$ cat src/rtl/serial_paralelo_param_if.sv
// Serial receiver bus: the serial bit input plus the recovered word, its strobes and link state.
interface serial_paralelo_param_if #(
   parameter int WIDTH = 8
);
   logic             data_in;
   logic [WIDTH-1:0] data2send;
   logic             valid_out;
   logic             word_strobe;
   logic             active;

   modport master (
      output data_in,
      input  data2send,
      input  valid_out,
      input  word_strobe,
      input  active
   );

   modport slave (
      input  data_in,
      output data2send,
      output valid_out,
      output word_strobe,
      output active
   );
endinterface

$ cat src/rtl/serial_paralelo_param.sv
// Serial-to-parallel receiver: hunts for a comma at any bit offset, locks after LOCK_COMMAS
// aligned commas and falls back to hunting after MAX_ERR commas seen off the word boundary.
module serial_paralelo_param #(
   parameter int               WIDTH       = 8,
   parameter logic [WIDTH-1:0] COMMA       = WIDTH'(8'hBC),
   parameter int               LOCK_COMMAS = 4,
   parameter int               MAX_ERR     = 3
) (
   input  logic                   clk_32f,
   input  logic                   reset,
   serial_paralelo_param_if.slave bus
);
   localparam int BW = $clog2(WIDTH);
   localparam int CW = $clog2(LOCK_COMMAS + 1);
   localparam int EW = $clog2(MAX_ERR + 1);

   localparam logic [BW-1:0] LAST_BIT = BW'(WIDTH - 1);
   localparam logic [CW-1:0] LOCK_N   = CW'(LOCK_COMMAS);
   localparam logic [EW-1:0] MAX_N    = EW'(MAX_ERR);

   typedef enum logic [1:0] {
      HUNT,
      ALIGN,
      ACTIVE
   } state_e;

   state_e           state_q, state_d;
   logic [WIDTH-1:0] shreg_q, shreg_d;
   logic [BW-1:0]    bit_cnt_q, bit_cnt_d;
   logic [CW-1:0]    comma_cnt_q, comma_cnt_d;
   logic [EW-1:0]    err_cnt_q, err_cnt_d;
   logic [WIDTH-1:0] data_q, data_d;
   logic             valid_q, valid_d;
   logic             strobe_q, strobe_d;

   logic [WIDTH-1:0] window;
   logic             is_comma;
   logic             boundary;
   logic [CW-1:0]    comma_inc;
   logic [EW-1:0]    err_inc;

   // The window already includes the bit being sampled this cycle.
   assign window    = {shreg_q[WIDTH-2:0], bus.data_in};
   assign is_comma  = (window == COMMA);
   assign boundary  = (bit_cnt_q == LAST_BIT);
   assign comma_inc = (comma_cnt_q == LOCK_N) ? comma_cnt_q : comma_cnt_q + CW'(1);
   assign err_inc   = (err_cnt_q == MAX_N) ? err_cnt_q : err_cnt_q + EW'(1);

   always_ff @(posedge clk_32f or negedge reset) begin
      if (!reset) begin
         state_q <= HUNT;
      end else begin
         state_q <= state_d;
      end
   end

   always_comb begin
      state_d = state_q;
      case (state_q)
         HUNT: begin
            if (is_comma) begin
               state_d = (LOCK_COMMAS == 1) ? ACTIVE : ALIGN;
            end
         end
         ALIGN: begin
            if (boundary) begin
               if (!is_comma) begin
                  state_d = HUNT;
               end else if (comma_inc == LOCK_N) begin
                  state_d = ACTIVE;
               end
            end
         end
         ACTIVE: begin
            if (!boundary && is_comma && (err_inc == MAX_N)) begin
               state_d = HUNT;
            end
         end
         default: state_d = HUNT;
      endcase
   end

   // Counters and word outputs; strobes default low so they last exactly one cycle.
   always_comb begin
      shreg_d     = window;
      bit_cnt_d   = boundary ? '0 : bit_cnt_q + BW'(1);
      comma_cnt_d = comma_cnt_q;
      err_cnt_d   = err_cnt_q;
      data_d      = data_q;
      valid_d     = 1'b0;
      strobe_d    = 1'b0;
      case (state_q)
         HUNT: begin
            if (is_comma) begin
               bit_cnt_d   = '0;
               comma_cnt_d = CW'(1);
               if (LOCK_COMMAS == 1) begin
                  err_cnt_d = '0;
               end
            end
         end
         ALIGN: begin
            if (boundary) begin
               if (is_comma) begin
                  comma_cnt_d = comma_inc;
                  if (comma_inc == LOCK_N) begin
                     err_cnt_d = '0;
                  end
               end else begin
                  comma_cnt_d = '0;
               end
            end
         end
         ACTIVE: begin
            if (boundary) begin
               data_d   = window;
               strobe_d = 1'b1;
               valid_d  = !is_comma;
               if (is_comma) begin
                  err_cnt_d = '0;
               end
            end else if (is_comma) begin
               err_cnt_d = err_inc;
               if (err_inc == MAX_N) begin
                  comma_cnt_d = '0;
               end
            end
         end
         default: ;
      endcase
   end

   always_ff @(posedge clk_32f or negedge reset) begin
      if (!reset) begin
         shreg_q     <= '0;
         bit_cnt_q   <= '0;
         comma_cnt_q <= '0;
         err_cnt_q   <= '0;
         data_q      <= '0;
         valid_q     <= 1'b0;
         strobe_q    <= 1'b0;
      end else begin
         shreg_q     <= shreg_d;
         bit_cnt_q   <= bit_cnt_d;
         comma_cnt_q <= comma_cnt_d;
         err_cnt_q   <= err_cnt_d;
         data_q      <= data_d;
         valid_q     <= valid_d;
         strobe_q    <= strobe_d;
      end
   end

   assign bus.data2send   = data_q;
   assign bus.valid_out   = valid_q;
   assign bus.word_strobe = strobe_q;
   assign bus.active      = (state_q == ACTIVE);
endmodule

$ cat src/flat_wrapper.sv
// flat-port wrapper written by rule: the top's interface ports become plain ports
module serial_paralelo_param_flat 
#(
   parameter int               WIDTH       = 8,
   parameter logic [WIDTH-1:0] COMMA       = WIDTH'(8'hBC),
   parameter int               LOCK_COMMAS = 4,
   parameter int               MAX_ERR     = 3
)
  (clk_32f, reset, bus_data_in, bus_data2send, bus_valid_out, bus_word_strobe, bus_active);
  serial_paralelo_param_if #(.WIDTH(WIDTH)) bus_i ();
  input  logic clk_32f;
  input  logic reset;
  input wire logic [$bits(bus_i.data_in)-1:0] bus_data_in;
  output wire logic [$bits(bus_i.data2send)-1:0] bus_data2send;
  output wire logic [$bits(bus_i.valid_out)-1:0] bus_valid_out;
  output wire logic [$bits(bus_i.word_strobe)-1:0] bus_word_strobe;
  output wire logic [$bits(bus_i.active)-1:0] bus_active;
  assign bus_i.data_in = bus_data_in;
  assign bus_data2send = bus_i.data2send;
  assign bus_valid_out = bus_i.valid_out;
  assign bus_word_strobe = bus_i.word_strobe;
  assign bus_active = bus_i.active;
  serial_paralelo_param #(.WIDTH(WIDTH), .COMMA(COMMA), .LOCK_COMMAS(LOCK_COMMAS), .MAX_ERR(MAX_ERR)) u_core (.clk_32f(clk_32f), .reset(reset), .bus(bus_i));
endmodule
$ cat config.mk
export PLATFORM = ihp-sg13g2
export DESIGN_NAME = serial_paralelo_param_flat
export DESIGN_NICKNAME = d
export VERILOG_FILES = /design/src/rtl/serial_paralelo_param_if.sv /design/src/rtl/serial_paralelo_param.sv /design/src/flat_wrapper.sv
export SDC_FILE = /design/constraint.sdc
export NUM_CORES = 1
export LEC_CHECK = 0
export BUFFER_PORTS_ARGS = -buffer_cell sg13g2_buf_2
export CAP_MARGIN = 40
export CORE_MARGIN = 24
export CORE_UTILIZATION = 52
export CTS_BUF_LIST = sg13g2_buf_8 sg13g2_buf_16
export DETAILED_ROUTE_END_ITERATION = 10
export MAX_ROUTING_LAYER = Metal4
export PLACE_DENSITY = 0.83
export SYNTH_ARGS = -nofsm -noshare
export SYNTH_HDL_FRONTEND = slang
export SYNTH_SLANG_ARGS = --single-unit
$ cat constraint.sdc
create_clock -name clk_32f -period 1.4 [get_ports clk_32f]
set_input_delay 0.07 -clock clk_32f [delete_from_list [all_inputs] [get_ports clk_32f]]
set_output_delay 0.07 -clock clk_32f [all_outputs]
set_load 0.005 [all_outputs]
$ cat ihp-sg13g2_excerpts/config.mk
# Excerpt of ihp-sg13g2/config.mk
# A value set with ?= is a default, which the design's own settings replace.
export DONT_USE_CELLS += \
sg13g2_lgcp_1 \
sg13g2_sighold \
sg13g2_slgcp_1 \
sg13g2_dfrbp_2
export CORE_MARGIN ?= 17.5
export PLACE_DENSITY ?= 0.65
export MIN_ROUTING_LAYER    ?= Metal2
export MAX_ROUTING_LAYER    ?= Metal5
$ cat ihp-sg13g2_excerpts/tech.lef
# Excerpt of ihp-sg13g2/lef/sg13g2_tech.lef
LAYER Metal1
  TYPE ROUTING ;
  DIRECTION HORIZONTAL ;
  PITCH 0.42 ;
  WIDTH 0.16 ;
END Metal1
LAYER Metal2
  TYPE ROUTING ;
  DIRECTION VERTICAL ;
  PITCH 0.48 ;
  WIDTH 0.20 ;
END Metal2
LAYER Metal3
  TYPE ROUTING ;
  DIRECTION HORIZONTAL ;
  PITCH 0.42 ;
  WIDTH 0.20 ;
END Metal3
LAYER Metal4
  TYPE ROUTING ;
  DIRECTION VERTICAL ;
  PITCH 0.48 ;
  WIDTH 0.20 ;
END Metal4
LAYER Metal5
  TYPE ROUTING ;
  DIRECTION HORIZONTAL ;
  PITCH 0.42 ;
  WIDTH 0.20 ;
END Metal5
# Excerpt of ihp-sg13g2/lef/sg13g2_stdcell.lef
SITE CoreSite
  CLASS CORE ;
  SIZE 0.48 BY 3.78 ;
END CoreSite
$ cat ihp-sg13g2_excerpts/setRC.tcl
# Excerpt of ihp-sg13g2/setRC.tcl
# Resistance in kohm and capacitance in pF, per um of wire. Final timing uses extracted values instead.
set_layer_rc -layer Metal2 -resistance 2.53519E-03 -capacitance 1.69121E-04
set_layer_rc -layer Metal3 -resistance 1.54329E-03 -capacitance 1.82832E-04
set_layer_rc -layer Metal4 -resistance 6.31424E-04 -capacitance 1.66454E-04
set_layer_rc -layer Metal5 -resistance 6.84051E-04 -capacitance 8.57431E-05
set_wire_rc -signal -resistance 2.07259E-03 -capacitance 1.73072E-04
set_wire_rc -clock -resistance 2.48603E-03 -capacitance 1.44812E-04
$ cat ihp-sg13g2_excerpts/cells.lib
/* Parts of the Liberty data used for synthesis and timing (excerpt, values as in the source). It
   holds, for a selection of cell families, the type with the most total area after synthesis (run
   1). It also covers part of the worst setup path after layout (run 1). Delay tables are given for
   some arcs of that path. Of an arc's conditions, only those that set its delay on the path are
   kept. Further tables are examples, with their first few index points only. Other cells,
   attributes and tables are omitted. */
/* ihp-sg13g2/lib/sg13g2_stdcell_typ_1p20V_25C.lib */
library (sg13g2_stdcell_typ_1p20V_25C) {
  delay_model : table_lookup;
  capacitive_load_unit (1,pf);
  leakage_power_unit : "1pW";
  time_unit : "1ns";
  voltage_unit : "1V";
  input_threshold_pct_fall : 50;
  input_threshold_pct_rise : 50;
  nom_temperature : 25;
  nom_voltage : 1.2;
  output_threshold_pct_fall : 50;
  output_threshold_pct_rise : 50;
  slew_lower_threshold_pct_fall : 20;
  slew_lower_threshold_pct_rise : 20;
  slew_upper_threshold_pct_fall : 80;
  slew_upper_threshold_pct_rise : 80;
  operating_conditions (sg13g2_stdcell_typ_1p20V_25C) {
    process : 1;
    temperature : 25;
    voltage : 1.2;
  }
  lu_table_template (TIMING_DELAY_7x7ds1) {
    variable_1 : input_net_transition;
    variable_2 : total_output_net_capacitance;
  }
  power_lut_template (passive_POWER_7x1ds1) {
    variable_1 : input_transition_time;
  }
  cell (sg13g2_a21oi_1) {
    area : 9.072;
    pin (Y) {
      direction : "output";
      function : "!((A1*A2)+B1)";
      max_capacitance : 0.3;
      timing () {
        related_pin : "B1";
        timing_sense : negative_unate;
        timing_type : combinational;
        when : "(A1 * !A2)";
        cell_rise (TIMING_DELAY_7x7ds1) {
          index_1 ("0.0186, 0.0966, 0.174, 0.3294, 0.6408, 1.263, 2.5074");
          index_2 ("0.001, 0.0234, 0.039, 0.0648, 0.108, 0.18, 0.3");
          values ( \
            "0.0442518, 0.177882, 0.26846, 0.41776, 0.667508, 1.08338, 1.7764", \
            "0.0714742, 0.213119, 0.303945, 0.453705, 0.703854, 1.11994, 1.81422", \
            "0.0880628, 0.246723, 0.338496, 0.488213, 0.738568, 1.15557, 1.84807", \
            "0.110441, 0.306734, 0.407092, 0.56081, 0.811394, 1.22783, 1.92065", \
            "0.141166, 0.397947, 0.520893, 0.695059, 0.958079, 1.3774, 2.0701", \
            "0.181362, 0.523613, 0.681658, 0.900786, 1.2082, 1.66193, 2.36418", \
            "0.233712, 0.687653, 0.901985, 1.1898, 1.58521, 2.13159, 2.91669" \
          );
        }
      }
    }
    pin (A1) {
      direction : "input";
      capacitance : 0.00301392;
      rise_capacitance : 0.00298592;
      fall_capacitance : 0.00304192;
    }
    pin (A2) {
      direction : "input";
      capacitance : 0.00304949;
      rise_capacitance : 0.00309582;
      fall_capacitance : 0.00300316;
    }
    pin (B1) {
      direction : "input";
      capacitance : 0.00287829;
      rise_capacitance : 0.0029488;
      fall_capacitance : 0.00280779;
    }
  }
  cell (sg13g2_dfrbpq_1) {
    area : 48.9888;
    cell_leakage_power : 510.516;
    pin (Q) {
      direction : "output";
      function : "IQ";
      max_capacitance : 0.3;
      timing () {
        related_pin : "CLK";
        timing_sense : non_unate;
        timing_type : rising_edge;
        cell_fall (TIMING_DELAY_7x7ds1) {
          index_1 ("0.0186, 0.0966, 0.174, 0.3294, 0.6408, 1.263, 2.5074");
          index_2 ("0.001, 0.0234, 0.039, 0.0648, 0.108, 0.18, 0.3");
          values ( \
            "0.154285, 0.209118, 0.243731, 0.300859, 0.396453, 0.555453, 0.820278", \
            "0.191894, 0.246853, 0.281603, 0.338701, 0.434144, 0.593605, 0.857955", \
            "0.217177, 0.272107, 0.306819, 0.363899, 0.459339, 0.618299, 0.883161", \
            "0.253708, 0.308658, 0.343414, 0.400468, 0.495945, 0.654813, 0.919667", \
            "0.304544, 0.359502, 0.394272, 0.451322, 0.546755, 0.705678, 0.97054", \
            "0.373717, 0.428682, 0.463415, 0.520528, 0.615938, 0.774976, 1.03977", \
            "0.460282, 0.51517, 0.549932, 0.607023, 0.702482, 0.861511, 1.12629" \
          );
        }
      }
    }
    pin (CLK) {
      direction : "input";
      capacitance : 0.00276968;
      rise_capacitance : 0.00296935;
      fall_capacitance : 0.00253673;
      internal_power () {
        rise_power (passive_POWER_7x1ds1) {
          index_1 ("0.0186, 0.0966");
          values ( \
            "0.0110468, 0.0106605" \
          );
        }
      }
    }
    pin (D) {
      direction : "input";
      capacitance : 0.00141962;
      rise_capacitance : 0.00140953;
      fall_capacitance : 0.00142972;
    }
    pin (RESET_B) {
      direction : "input";
      capacitance : 0.00508666;
      rise_capacitance : 0.00509659;
      fall_capacitance : 0.00507838;
    }
    ff (IQ,IQN) {
      clear : "RESET_B'";
      clocked_on : "CLK";
      next_state : "D";
    }
  }
  cell (sg13g2_mux2_1) {
    area : 18.144;
    cell_leakage_power : 246.339;
    pin (X) {
      direction : "output";
      function : "(!S*A0)+(S*A1)";
      max_capacitance : 0.3;
    }
    pin (A0) {
      direction : "input";
      capacitance : 0.00278055;
      rise_capacitance : 0.00282301;
      fall_capacitance : 0.00273808;
    }
    pin (A1) {
      direction : "input";
      capacitance : 0.00288461;
      rise_capacitance : 0.0029269;
      fall_capacitance : 0.00284232;
    }
    pin (S) {
      direction : "input";
      capacitance : 0.00505031;
      rise_capacitance : 0.00509659;
      fall_capacitance : 0.00500403;
    }
  }
  cell (sg13g2_o21ai_1) {
    area : 9.072;
    cell_leakage_power : 126.64;
    pin (Y) {
      direction : "output";
      function : "!((A1+A2)*B1)";
      max_capacitance : 0.3;
    }
    pin (A1) {
      direction : "input";
      capacitance : 0.00337155;
      rise_capacitance : 0.00346418;
      fall_capacitance : 0.00327892;
    }
    pin (A2) {
      direction : "input";
      capacitance : 0.0033406;
      rise_capacitance : 0.00352754;
      fall_capacitance : 0.00315366;
    }
    pin (B1) {
      direction : "input";
      capacitance : 0.00320963;
      rise_capacitance : 0.00329962;
      fall_capacitance : 0.00311964;
    }
  }
  cell (sg13g2_or2_1) {
    area : 9.072;
    pin (X) {
      direction : "output";
      function : "(A+B)";
      max_capacitance : 0.3;
      timing () {
        related_pin : "B";
        timing_sense : positive_unate;
        timing_type : combinational;
        cell_fall (TIMING_DELAY_7x7ds1) {
          index_1 ("0.0186, 0.0966, 0.174, 0.3294, 0.6408, 1.263, 2.5074");
          index_2 ("0.001, 0.0234, 0.039, 0.0648, 0.108, 0.18, 0.3");
          values ( \
            "0.0860163, 0.150795, 0.186651, 0.244755, 0.340859, 0.500857, 0.767174", \
            "0.117977, 0.183621, 0.219802, 0.277703, 0.373874, 0.533891, 0.800031", \
            "0.140645, 0.207804, 0.244218, 0.302437, 0.398807, 0.558768, 0.825166", \
            "0.173712, 0.24389, 0.280525, 0.338969, 0.435678, 0.595908, 0.862273", \
            "0.219241, 0.296161, 0.333912, 0.39195, 0.488291, 0.648049, 0.914875", \
            "0.278542, 0.368128, 0.406942, 0.465618, 0.561354, 0.720658, 0.987016", \
            "0.355177, 0.464747, 0.507278, 0.568846, 0.667107, 0.827075, 1.09223" \
          );
        }
      }
    }
    pin (A) {
      direction : "input";
      capacitance : 0.00246875;
      rise_capacitance : 0.0024593;
      fall_capacitance : 0.00247819;
    }
    pin (B) {
      direction : "input";
      capacitance : 0.00229712;
      rise_capacitance : 0.00234896;
      fall_capacitance : 0.00224527;
    }
  }
}
# The excerpt's cells in the synthesized netlist (run 1)
[synth_cells_by_type]
columns = ["cell", "n", "total_area_um2"]
rows = [
  ["dfrbpq_1", 27, 1322.7],
  ["mux2_1", 7, 127.0],
  ["o21ai_1", 7, 63.5],
  ["a21oi_1", 6, 54.4],
  ["or2_1", 1, 9.1],
  ["types not in the excerpt (24)", 56, 575.1],
  ["all cells", 104, 2151.8],
]

# Slew, load and delay along the final worst setup path (run 1)
# Loads are pin plus wire capacitance. Wire resistance can move a delay away from a plain table lookup.
[layout_launch]
path_kind = "register to register"
launch_clk_at_ns = 0.1409
[layout_arcs]
columns = ["cell", "arc", "edges", "wire_delay_in_ns", "input_slew_ns", "load_cap_pF", "arc_delay_ns"]
rows = [
  ["dfrbpq_1", "CLK -> Q", "rise -> fall", 0.0000, 0.0295, 0.0098, 0.1811],
  ["or2_1", "B -> X", "fall -> fall", 0.0000, 0.0388, 0.0063, 0.1097],
  ["nor4_2", "A -> Y", "fall -> rise", 0.0000, 0.0365, 0.0304, 0.2937],
  ["buf_1", "A -> X", "rise -> rise", 0.0005, 0.3027, 0.0195, 0.1850],
  ["a21oi_1", "A2 -> Y", "rise -> fall", 0.0002, 0.0906, 0.0042, 0.0847],
  ["a21oi_1", "B1 -> Y", "fall -> rise", 0.0000, 0.0564, 0.0038, 0.0746],
  ["nor2b_1", "B_N -> Y", "rise -> rise", 0.0000, 0.0629, 0.0057, 0.1184],
]
[layout_capture]
t_arrival_ns = 1.1889
t_required_ns = 1.4168
setup_slack_ns = 0.2279

==> impl_results.md, run 1 <==
* Root Buffer: buf_8
* Number of antenna violations at the first check in global routing at 0
* Num tapcells at 0
* Max-fanout violation count at 0
* Hold Fails Final Rpt at 0
* Row count at 16
* Worst Setup End Kind: flip-flop
* CTS clk-pin slew, worst paths at 0.03 ns
* Post-Synthesis Cells at 104
* Post-CTS Setup Inserts at 0
* Global-route congestion overflow total at 0
* Cell seen most often among critical-path stages: a21oi_1
* Element type at the critical path start: flip-flop
* Highest routed metal layer: Metal4
* Largest net degree at the start of global routing at 9
* Total of warnings raised by yosys at 1
* Prevailing post-synth register cell: dfrbpq_1
* Worst supply voltage drop on vdd at 2.917 mV
* Setup TNS at 0 ns
* Die width at 112.3 um
* Clock tree from TritonCTS: built
* Result of the run: complete, no violations
* CP Data Required Time at 1.42 ns
* Routed wire per std cell at 25.43 um
* Peak per-stage delay on the critical path at 0.29 ns
* Worst min-delay path category: input port to flip-flop
* Fraction of layout instances using a drive strength above 1 at 21.09%
* Slew at the pin closest to its max-slew limit at 0.3027 ns
* DR WL Metal4 at 25 um
* Maximum level of the CTS H-tree at 2
* Number of pins exceeding their max-slew limit in the final report at 0
* Share of the clock period used by the worst path at 83.72%
* LEAKAGE at 106.5 nW
* Multi-input combinational cell area at 753.0 um^2
* Global routing usage summed across all routing layers at 5.273%
* Die area at 12620 um^2
* Starting Density at 55.32%
* Cell family with most CP delay: simple AND/OR/NAND/NOR gates
* Detailed-routing wirelength on Metal2 at 1.842 mm
* Vias per cell at 6.406
* Core Footprint at 3890 um^2
* Master of the slowest instance on the critical path: nor4_2
* Via count of the first global-routing pass at 853
* Count of different cell masters after synthesis at 29
* DRC at 0
* Area taken by flip-flops and latches at 1323 um^2
* Flip-flop and latch count after synthesis at 27
* Antenna fix cells at 0
* Clock network latency to the later pin of the worst-skew pair at 0.14 ns
* Fmax at 0.8532 GHz
* Areal power density over the cells at 711.1 nW/um^2
* Overall via count from detail_route at 820
* Clock period minus worst slack at 1.172 ns
* Routability congestion estimate at 0.5936
* Average cell area after synthesis at 20.69 um^2
* HPWL Detailed at 2.473 mm
* Total wire length after detailed routing at 3.255 mm
* Fill cell total of the finished layout at 202
* Post-DRT Antenna Nets at 0
* Portion of the post-synthesis area used by sequential elements at 61.47%
* Sink count of the clock tree at 27
* Post-synthesis instance area at 2152 um^2
* First-iteration detailed-routing DRC count at 57
* CTS buffer count at 5
* Number of optimization iterations in the first detailed-route pass at 4
* Metal3 wire length at 1.387 mm
* Chip Height at 112.3 um
* Type of the worst setup path: flip-flop to flip-flop
* Arrival time reported for the critical path endpoint at 1.19 ns
* Wire length of the first global-routing pass at 5.220 mm
* Top-Level Pins at 14
* Hold_ws at 0.02830 ns
* Clock Path Buffers at 2
* Critical-path cell list: or2_1 -> nor4_2 -> buf_1 -> a21oi_1 -> a21oi_1 -> nor2b_1
* Total nets after synthesis at 107
* # resized after CTS at 0
* Layout-stage area growth over the synthesis result at 11.55%
* IO Port Bufs at 13
* Total Nets Final at 132
* Hold buffer count at CTS at 0
* Remaining max-slew budget at the tightest pin at 87.93%
* Skew final at 0.002736 ns
* Number of max-capacitance violations reported at 0
* Setup repair after global routing missed its margin: no
* Number of setup violations in the final report at 0
* Buffers plus inverters on the worst setup path at 1
* Maximum fanout encountered on the critical timing path at 8
==> metrics by stage <==
stage | cell area (um^2) | power, W | worst slack (ns) | utilization (%) | cells
after floorplan | 2152 | 0.001197 | 0.4636 | - | 104
after global placement | 2277 | 0.001267 | 0.3195 | 58.54 | 122
after detailed placement | 2277 | 0.001273 | 0.2478 | 58.54 | 122
after CTS | 2400 | 0.001719 | 0.2342 | 61.71 | 128
after global routing | 2400 | 0.001763 | 0.1439 | 61.71 | 128
final | 2400 | 0.001707 | 0.2279 | 61.71 | 128
==> logic make-up (layout without fill, tap and decap cells) <==
kind of cell              after synthesis  count (layout)  synth area share (%)
xor gates and xnor gates                2               2                 1.349
AOI/OAI and AO/OA                      16              16                 6.993
DFF                                    27              27                 61.47
and+or+nand+nor                        44              44                 19.82
muxes                                   8               8                 6.830
buffers and inverters                   7              31                 3.542
==> power breakdown <==
part | internal [W] | switching [W]
clock network | 0.000266 | 0.000182
logic | 0.0000650 | 0.0000438
registers | 0.00112 | 0.0000308
==> placed cells by master (no fill, tap or decap), types with 2 or more instances in the layout <==
master,synthesis,final
a21oi_1,6,6
a22oi_1,3,3
and2_1,3,3
buf_1,1,8
buf_2,0,14
buf_8,1,5
dfrbpq_1,27,27
inv_1,3,4
mux2_1,7,7
nand2_1,6,6
nand2b_1,6,6
nand3_1,3,3
nand4_1,2,2
nor2_1,4,4
nor2_2,3,3
nor2b_1,6,6
nor3_1,3,3
o21ai_1,7,7
==> cells in the mapped netlist (2+ instances only) <==
cell type | count | area [um^2]
a22oi_1 | 3 | 32.55
and2_1 | 3 | 27.22
buf_4 | 2 | 29.03
o21ai_1 | 7 | 63.50
nor3_1 | 3 | 27.22
a21oi_1 | 6 | 54.43
inv_1 | 3 | 16.33
mux2_1 | 7 | 127.0
nand4_1 | 2 | 21.77
nor2_2 | 3 | 32.66
nand2_1 | 6 | 43.55
nand3_1 | 3 | 27.22
nand2b_1 | 6 | 54.43
nor2_1 | 4 | 29.03
dfrbpq_1 | 27 | 1323
nor2b_1 | 6 | 54.43
==> worst paths after layout <==
check,start,endpoint,slack [ns],cells past startpoint
worst min register to register,u_core.shreg_q[5],u_core.shreg_q[6],0.22,0
worst min-delay path,bus_data_in,u_core.shreg_q[0],0.03,1
worst max-delay path,u_core.shreg_q[0],u_core.err_cnt_q[0],0.23,6
max in group asynchronous,reset,u_core.state_q[1],0.96,2
worst max register to register,u_core.shreg_q[0],u_core.err_cnt_q[0],0.23,6
min in group asynchronous,reset,u_core.shreg_q[1],0.14,1
==> layer usage <==
metal | vias to the layer above | GRT usage [%]
Metal1 | 431 | -
Metal2 | 381 | 9.996
Metal3 | 8 | 5.689
Metal4 | 0 | 0
Metal5 | - | -
==> sequential cells by signal (all words and copies together) (netlist names) <==
| name | count |
|---|---|
| u_core.bus.data2send | 8 |
| u_core.comma_cnt_q | 3 |
| u_core.bus.word_strobe | 1 |
| u_core.err_cnt_q | 2 |
| u_core.state_q | 2 |
| u_core.shreg_q | 7 |
| u_core.bit_cnt_q | 3 |
| u_core.bus.valid_out | 1 |
==> worst register-to-register path, stage by stage, from the launching register on <==
cell and delay, ns:
dfrbpq_1 0.18, or2_1 0.11, nor4_2 0.29, buf_1 0.19, a21oi_1 0.08, a21oi_1 0.07
nor2b_1 0.12
==> final cells by class <==
type | instances | area share (%)
Clock buffer | 5 | 4.913
Clock inverter | 1 | 0.2268
Inverter | 3 | 0.6803
Multi-Input combinational cell | 70 | 31.37
Sequential cell | 27 | 55.10
Timing Repair Buffer | 22 | 7.710
(Power assumes the default switching activity.)
==> run 2: changes to the inputs <==
--- a/config.mk
+++ b/config.mk
@@ -8,11 +8,11 @@
 export BUFFER_PORTS_ARGS = -buffer_cell sg13g2_buf_2
 export CAP_MARGIN = 40
 export CORE_MARGIN = 24
-export CORE_UTILIZATION = 52
+export CORE_UTILIZATION = 51
 export CTS_BUF_LIST = sg13g2_buf_8 sg13g2_buf_16
 export DETAILED_ROUTE_END_ITERATION = 10
 export MAX_ROUTING_LAYER = Metal4
-export PLACE_DENSITY = 0.83
+export PLACE_DENSITY = 0.84
 export SYNTH_ARGS = -nofsm -noshare
 export SYNTH_HDL_FRONTEND = slang
 export SYNTH_SLANG_ARGS = --single-unit
==> constraint.sdc (replaced) <==
create_clock -name clk_32f -period 1 [get_ports clk_32f]
set_input_delay 0.05 -clock clk_32f [delete_from_list [all_inputs] [get_ports clk_32f]]
set_output_delay 0.05 -clock clk_32f [all_outputs]
set_load 0.005 [all_outputs]
==> run 2 against run 1 <==
  * The flow now finishes with violations (setup timing)
  * Clock-buffer cell count did not move
  * Register-to-register slack got worse by 0.28 ns
  * Clock power rose by 37%
  * Die area rose by 1.1%
  * Critical path depth rose by 1
  * Global-route usage rose by 0.39 points
  * Worst hold slack improved by 0.048 ns
  * Total power rose by 40%
  * Largest cell class unchanged
  * Fmax rose by 11%
  * Flip-flop and latch count did not move
  * Utilization rose by 4.1 points
==> impl_results.md, run 2 (same netlist as run 1, synthesis figures left out) <==
* Root Buffer: buf_8
* CTS buffer count at 5 (unchanged)
* Master of the slowest instance on the critical path: nor4_2
* Area of all placed cells without fillers at 2578 um^2 (+7.4%)
* Metal3 wire length at 1.305 mm (-5.9%)
* Routability congestion estimate at 0.5928 (-0.13%)
* Clock tree from TritonCTS: built
* Number of pins exceeding their max-slew limit in the final report at 0 (unchanged)
* Routed wire per std cell at 24.02 um (-5.5%)
* First-iteration detailed-routing DRC count at 79 (+39%)
* CTS clk-pin slew, worst paths at 0.03 ns (about the same)
* Chip Height at 113.0 um (+0.56%)
* DRC at 0 (unchanged)
* Row count at 16 (unchanged)
* Clock Path Buffers at 2 (unchanged)
* Placement-stage cell area at 2362 um^2 (+3.7%)
* Maximum fanout encountered on the critical timing path at 4 (-4)
* Setup repair after global routing missed its margin: yes
* Buffers plus inverters on the worst setup path at 2 (+1)
* Switching power at 0.0003520 W (+37%)
* Hold_ws at 0.07664 ns (+0.04834 ns)
* Starting Density at 54.91% (-0.41 points)
* Failing checks: setup timing
* Max-fanout violation count at 0 (unchanged)
* Switching portion of total power at 14.71% (-0.29 points)
* Detailed-routing wirelength on Metal2 at 2.081 mm (+13%)
* Element type at the critical path start: flip-flop
* Fill cell total of the finished layout at 178 (-12%)
* Critical-path cell list: or2_1 -> nor4_2 -> buf_2 -> and2_1 -> buf_1 -> a22oi_1 -> o21ai_1
* Sink count of the clock tree at 27 (unchanged)
* Core Footprint at 3919 um^2 (+0.75%)
* Cell family with most CP delay: simple AND/OR/NAND/NOR gates
* Layout-stage area growth over the synthesis result at 19.81%
* LEAKAGE at 102.1 nW (-4.1%)
* Maximum level of the CTS H-tree at 2 (unchanged)
* Post-Route Utilization at 65.79% (+4.1 points)
* Clock network latency to the later pin of the worst-skew pair at 0.14 ns (about the same)
* Number of optimization iterations in the first detailed-route pass at 4 (unchanged)
* Die area at 12760 um^2 (+1.1%)
* Number of standard cells in the final layout excluding fillers at 148 (+16%)
* Hold buffer count at CTS at 0 (unchanged)
* Via count of the first global-routing pass at 878 (+2.9%)
* Number of setup violations in the final report at 8 (+8)
* Arrival time reported for the critical path endpoint at 1.07 ns (-0.12 ns)
* Die width at 113.0 um (+0.56%)
* DR WL Metal4 at 168 um (+570%)
* Worst Setup End Kind: flip-flop
* Overall via count from detail_route at 899 (+9.6%)
* Antenna fix cells at 0 (unchanged)
* Vias per cell at 6.074 (-5.2%)
* Worst min-delay path category: input port to flip-flop
* Commonest non-fill, non-tap cell in the layout: dfrbpq_1
* Areal power density over the cells at 928.0 nW/um^2 (+30%)
* Total wire length after detailed routing at 3.555 mm (+9.2%)
* Peak per-stage delay on the critical path at 0.21 ns (-0.08 ns)
* Post-DRT Antenna Nets at 0 (unchanged)
* Wire length of the first global-routing pass at 5.558 mm (+6.5%)
* Reg power frac at 67.4% (about the same)
* Clock period minus worst slack at 1.056 ns (-0.1158 ns)
* Top library cells by usage in the layout, fill and taps aside: dfrbpq_1, buf_1, buf_2
* Worst-case setup margin in the final layout at -0.05629 ns (-0.2842 ns)
* Num tapcells at 0 (unchanged)
* Skew final at 0.002908 ns (+0.0001714 ns)
* Number of antenna violations at the first check in global routing at 0 (unchanged)
* CP Data Required Time at 1.01 ns (-0.41 ns)
* Result of the run: finished, violations left
* Fmax at 0.9467 GHz (+11%)
* Type of the worst setup path: flip-flop to flip-flop
* Total Nets Final at 152 (+15%)
* Internal at 0.002040 W (+41%)
* HPWL Detailed at 2.460 mm (-0.50%)
* IO Port Bufs at 13 (unchanged)
* Slew at the pin closest to its max-slew limit at 0.2283 ns (-0.07448 ns)
* Hold Fails Final Rpt at 0 (unchanged)
* Share of power burned in combinational logic at 7.0% (+0.6 points)
* Dpl cells at 134 (+9.8%)
* Global routing usage summed across all routing layers at 5.664% (+0.39 points)
* Share of the clock period used by the worst path at 105.6% (+22 points)
* Largest net degree at the start of global routing at 9 (unchanged)
* Worst supply voltage drop on vdd at 4.165 mV (+43%)
* Global-route congestion overflow total at 0 (unchanged)
* Largest register FFs at 8 (unchanged)
* Remaining max-slew budget at the tightest pin at 90.90% (+3.0 points)
* Top-Level Pins at 14 (unchanged)
* Portion of total power attributed to the clock network at 25.6% (-0.6 points)
* Number of max-capacitance violations reported at 0 (unchanged)
* Fraction of layout instances using a drive strength above 1 at 24.32% (+3.2 points)
==> run 2: power by group through the flow <==
stage	Combinational, W	Clock [W]	Sequential (W)
after floorplan	0.0000597	0	0.00162
after global placement	0.000162	0	0.00162
after detailed placement	0.000167	0	0.00162
after CTS	0.000170	0.000620	0.00161
after global routing	0.000190	0.000664	0.00162
final	0.000168	0.000613	0.00161
==> run 2: final timing paths <==
kind	endpoint	start	slack [ns]	depth (start not counted)
setup / recovery	u_core.comma_cnt_q[0]	u_core.shreg_q[0]	-0.06	7
hold / removal	u_core.shreg_q[0]	bus_data_in	0.08	2
setup reg to reg	u_core.comma_cnt_q[0]	u_core.shreg_q[0]	-0.06	7
hold reg to reg	u_core.shreg_q[5]	u_core.shreg_q[4]	0.26	0
max in group asynchronous	u_core.bus.data2send[6]	reset	0.57	2
min in group asynchronous	u_core.bit_cnt_q[1]	reset	0.13	1
==> run 2: area by class of cell <==
type	instances	area (um^2)	area share, %
clock inverter	1	5.443	0.2111
clock buffer	5	117.9	4.574
sequential	27	1325	51.37
multi-input combinational	70	771.1	29.91
timing repair buffer	42	342.9	13.30
inverter	3	16.33	0.6334
==> run 2: metal layers <==
layer   vias to the layer above  GRT usage (%)  part of all wire (%)
Metal2                      397          12.04                    59
Metal3                       35          5.119                    37
Metal1                      467              -                     -
Metal5                        -              -                     0
Metal4                        0              0                   4.7
==> run 2: through the flow <==
| stage | power, W | TNS (ns) | worst slack, ns |
|---|---|---|---|
| 4_1_cts | 0.002403 | -0.1539 | -0.03877 |
| 2_1_floorplan | 0.001676 | 0 | 0.06356 |
| 3_3_place_gp | 0.001779 | -0.1750 | -0.05427 |
| 3_5_place_dp | 0.001789 | -0.3029 | -0.08729 |
| 5_1_grt | 0.002476 | -0.8148 | -0.1062 |
| 6_report | 0.002393 | -0.3079 | -0.05629 |
==> run 2: repair_timing <==
item                                    4_1_cts  5_1_grt
setup buffers                                 4        4
endpoints found under the setup margin        6       18
gates resized for setup                       2        9
pin swaps                                     4        8
==> run 3: changes to the inputs <==
--- a/config.mk
+++ b/config.mk
@@ -12,7 +12,7 @@
 export CTS_BUF_LIST = sg13g2_buf_8 sg13g2_buf_16
 export DETAILED_ROUTE_END_ITERATION = 10
 export MAX_ROUTING_LAYER = Metal4
-export PLACE_DENSITY = 0.84
+export PLACE_DENSITY_LB_ADDON = 0.15
 export SYNTH_ARGS = -nofsm -noshare
 export SYNTH_HDL_FRONTEND = slang
 export SYNTH_SLANG_ARGS = --single-unit
==> run 3 against run 2 <==
  * The run still ends with setup timing unresolved
  * Clock power up 2%
  * Non-clock buffer count shrank 9
  * Sequential share of layout area rose by 0.89 points
  * Fmax up 2.4%
  * Utilization shrank 1.2 points
  * Global-route usage decreased by 0.42 points
  * Combinational power down 7%
  * Die area unchanged
  * Clock-buffer cell count is the same
  * Largest cell class unchanged
==> impl_results.md, run 3 (same netlist as run 1, synthesis figures left out) <==
* Num tapcells at 0 (unchanged)
* Fmax at 0.9697 GHz (+2.4%)
* Sink count of the clock tree at 27 (unchanged)
* Element type at the critical path start: flip-flop
* Root Buffer: buf_8
* CTS buffer count at 5 (unchanged)
* Die width at 113.0 um (unchanged)
* Routability congestion estimate at 0.5947 (+0.32%)
* CP Data Required Time at 1.01 ns (about the same)
* HPWL Detailed at 2.341 mm (-4.8%)
* Metal2 GRT Util at 9.287% (-2.8 points)
* Type of the worst setup path: flip-flop to flip-flop
* Post-placement setup slack at -0.04683 ns (+0.04047 ns)
* Die area at 12760 um^2 (unchanged)
* Worst min-delay path category: input port to async pin
* Remaining max-slew budget at the tightest pin at 90.61% (-0.29 points)
* Worst supply voltage drop on vdd at 7.767 mV (+86%)
* Number of antenna violations at the first check in global routing at 0 (unchanged)
* Top-Level Pins at 14 (unchanged)
* Number of optimization iterations in the first detailed-route pass at 4 (unchanged)
* First-iteration detailed-routing DRC count at 25 (-68%)
* Post-DRT Antenna Nets at 0 (unchanged)
* Skew final at 0.002749 ns (-0.0001587 ns)
* Clock Path Buffers at 2 (unchanged)
* Failing checks: setup timing
* Via count of the first global-routing pass at 849 (-3.3%)
* IO Port Bufs at 13 (unchanged)
* DRC at 0 (unchanged)
* Critical-path cell list: or2_1 -> nor4_2 -> buf_2 -> and3_1 -> nand2b_1 -> o21ai_1
* Worst-case setup margin in the final layout at -0.03130 ns (+0.02499 ns)
* Fraction of layout instances using a drive strength above 1 at 24.46% (+0.14 points)
* Number of max-capacitance violations reported at 0 (unchanged)
* Top library cells by usage in the layout, fill and taps aside: dfrbpq_1, buf_2, buf_1
* Number of setup violations in the final report at 6 (-2)
* Metal4 Resource Use GR at 0% (unchanged)
* Wire length of the first global-routing pass at 5.256 mm (-5.4%)
* Worst Setup End Kind: flip-flop
* Dpl cells at 127 (-5.2%)
* Vias per cell at 5.899 (-2.9%)
* Global routing usage summed across all routing layers at 5.242% (-0.42 points)
* Master of the slowest instance on the critical path: nor4_2
* Arrival time reported for the critical path endpoint at 1.04 ns (-0.03 ns)
* Peak per-stage delay on the critical path at 0.21 ns (about the same)
* Largest register FFs at 8 (unchanged)
* Number of pins exceeding their max-slew limit in the final report at 0 (unchanged)
* Clock period minus worst slack at 1.031 ns (-0.02499 ns)
* Worst setup path startpoint: u_core.shreg_q[0]
* Areal power density over the cells at 944.9 nW/um^2 (+1.8%)
* Antenna fix cells at 0 (unchanged)
* Capturing element of the worst setup path: u_core.comma_cnt_q[1]
* Overall via count from detail_route at 820 (-8.8%)
* Layout-stage area growth over the synthesis result at 17.62%
* LEAKAGE at 102.3 nW (+0.14%)
* Total Nets Final at 143 (-5.9%)
* Commonest non-fill, non-tap cell in the layout: dfrbpq_1
* Hold Fails Final Rpt at 0 (unchanged)
* Slew at the pin closest to its max-slew limit at 0.2355 ns (+0.007295 ns)
* Metal3 usage at 6.155% (+1.0 points)
* Number of standard cells in the final layout excluding fillers at 139 (-6.1%)
* CTS clk-pin slew, worst paths at 0.03 ns (about the same)
* Global-route congestion overflow total at 0 (unchanged)
* Total wire length after detailed routing at 3.222 mm (-9.4%)
* Core Footprint at 3919 um^2 (unchanged)
* Maximum fanout encountered on the critical timing path at 5 (+1)
* Clock tree from TritonCTS: built
* Row count at 16 (unchanged)
* Grt peak-use layer: Metal2
* Clock network latency to the later pin of the worst-skew pair at 0.14 ns (about the same)
* Reg-to-reg critical path startpoint: u_core.shreg_q[0]
* Reg-to-Reg End: u_core.comma_cnt_q[1]
* Register-to-Register Setup Slack at -0.03 ns (+0.02 ns)
* Routed wire per std cell at 23.18 um (-3.5%)
* Setup repair after global routing missed its margin: yes
* Share of the clock period used by the worst path at 103.1% (-2.5 points)
* Result of the run: finished, violations left
* Number of cells traversed by the worst register-to-register path at 6 (-1)
* Max-fanout violation count at 0 (unchanged)
* Maximum level of the CTS H-tree at 2 (unchanged)
* Chip Height at 113.0 um (unchanged)
* Largest net degree at the start of global routing at 9 (unchanged)
* Starting Density at 54.91% (unchanged)
run 3: cell count changes in the layout (fill, tap and decap cells not counted), sizes merged:
| cell | delta |
|---|---|
| buf | -10 |
| dlygate4sd3 | +1 |
run 3: final cells by class:
type                    instances  area (um^2)
flip-flops and latches         27         1323
multi-input cells              70        767.5
fillers                       194         1388
inverters                       3        16.33
clock buffers                   5        117.9
repair buffers                 33        301.2
clock inverters                 1        5.443
run 3: worst min-delay path by stage:
stage                startpoint  cells after the start           endpoint  slack [ns]
CTS                 bus_data_in                      1  u_core.shreg_q[0]       0.001
floorplan           bus_data_in                      0  u_core.shreg_q[0]        0.08
global route              reset                      1  u_core.state_q[1]        0.12
global placement    bus_data_in                      1  u_core.shreg_q[0]        0.16
detailed placement  bus_data_in                      1  u_core.shreg_q[0]        0.16
finish                    reset                      1  u_core.state_q[1]        0.12
run 3: metal layers:
metal	up-vias	wire (um)
Metal5	-	0
Metal4	0	21
Metal3	6	1398
Metal2	365	1803
Metal1	449	-
run 3: where the power goes:
group | switching (W) | internal [W]
combinational | 0.0000597 | 0.0000968
sequential | 0.0000440 | 0.00157
clock | 0.000251 | 0.000372
run 3: repair_timing:
action,CTS,global route
hold endpoints to repair,0,1
setup buffers,3,2
hold buffers,0,1
resized for setup,4,2
pin swaps,3,6
endpoints found under the setup margin,6,13
run 3: worst max-delay path: cells and delay by family, from the launching register on:
family                 cells  cell delay, ns
AOI/OAI and AO/OA          1            0.05
buffers and inverters      1            0.15
DFF                        1            0.17
and+or+nand+nor            4            0.53
run 3: through the flow:
stage | hold slack (ns) | cell area [um^2] | setup TNS, ns | total power, W | util, %
global route | 0.1238 | 2531 | -0.7869 | 0.002472 | 64.58
floorplan | 0.08223 | 2152 | 0 | 0.001676 | -
finish | 0.1230 | 2531 | -0.07538 | 0.002392 | 64.58
CTS | 0.001183 | 2495 | -0.07634 | 0.002408 | 63.66
detailed placement | 0.1557 | 2335 | -0.1449 | 0.001780 | 59.58
global placement | 0.1586 | 2335 | 0 | 0.001777 | 59.58
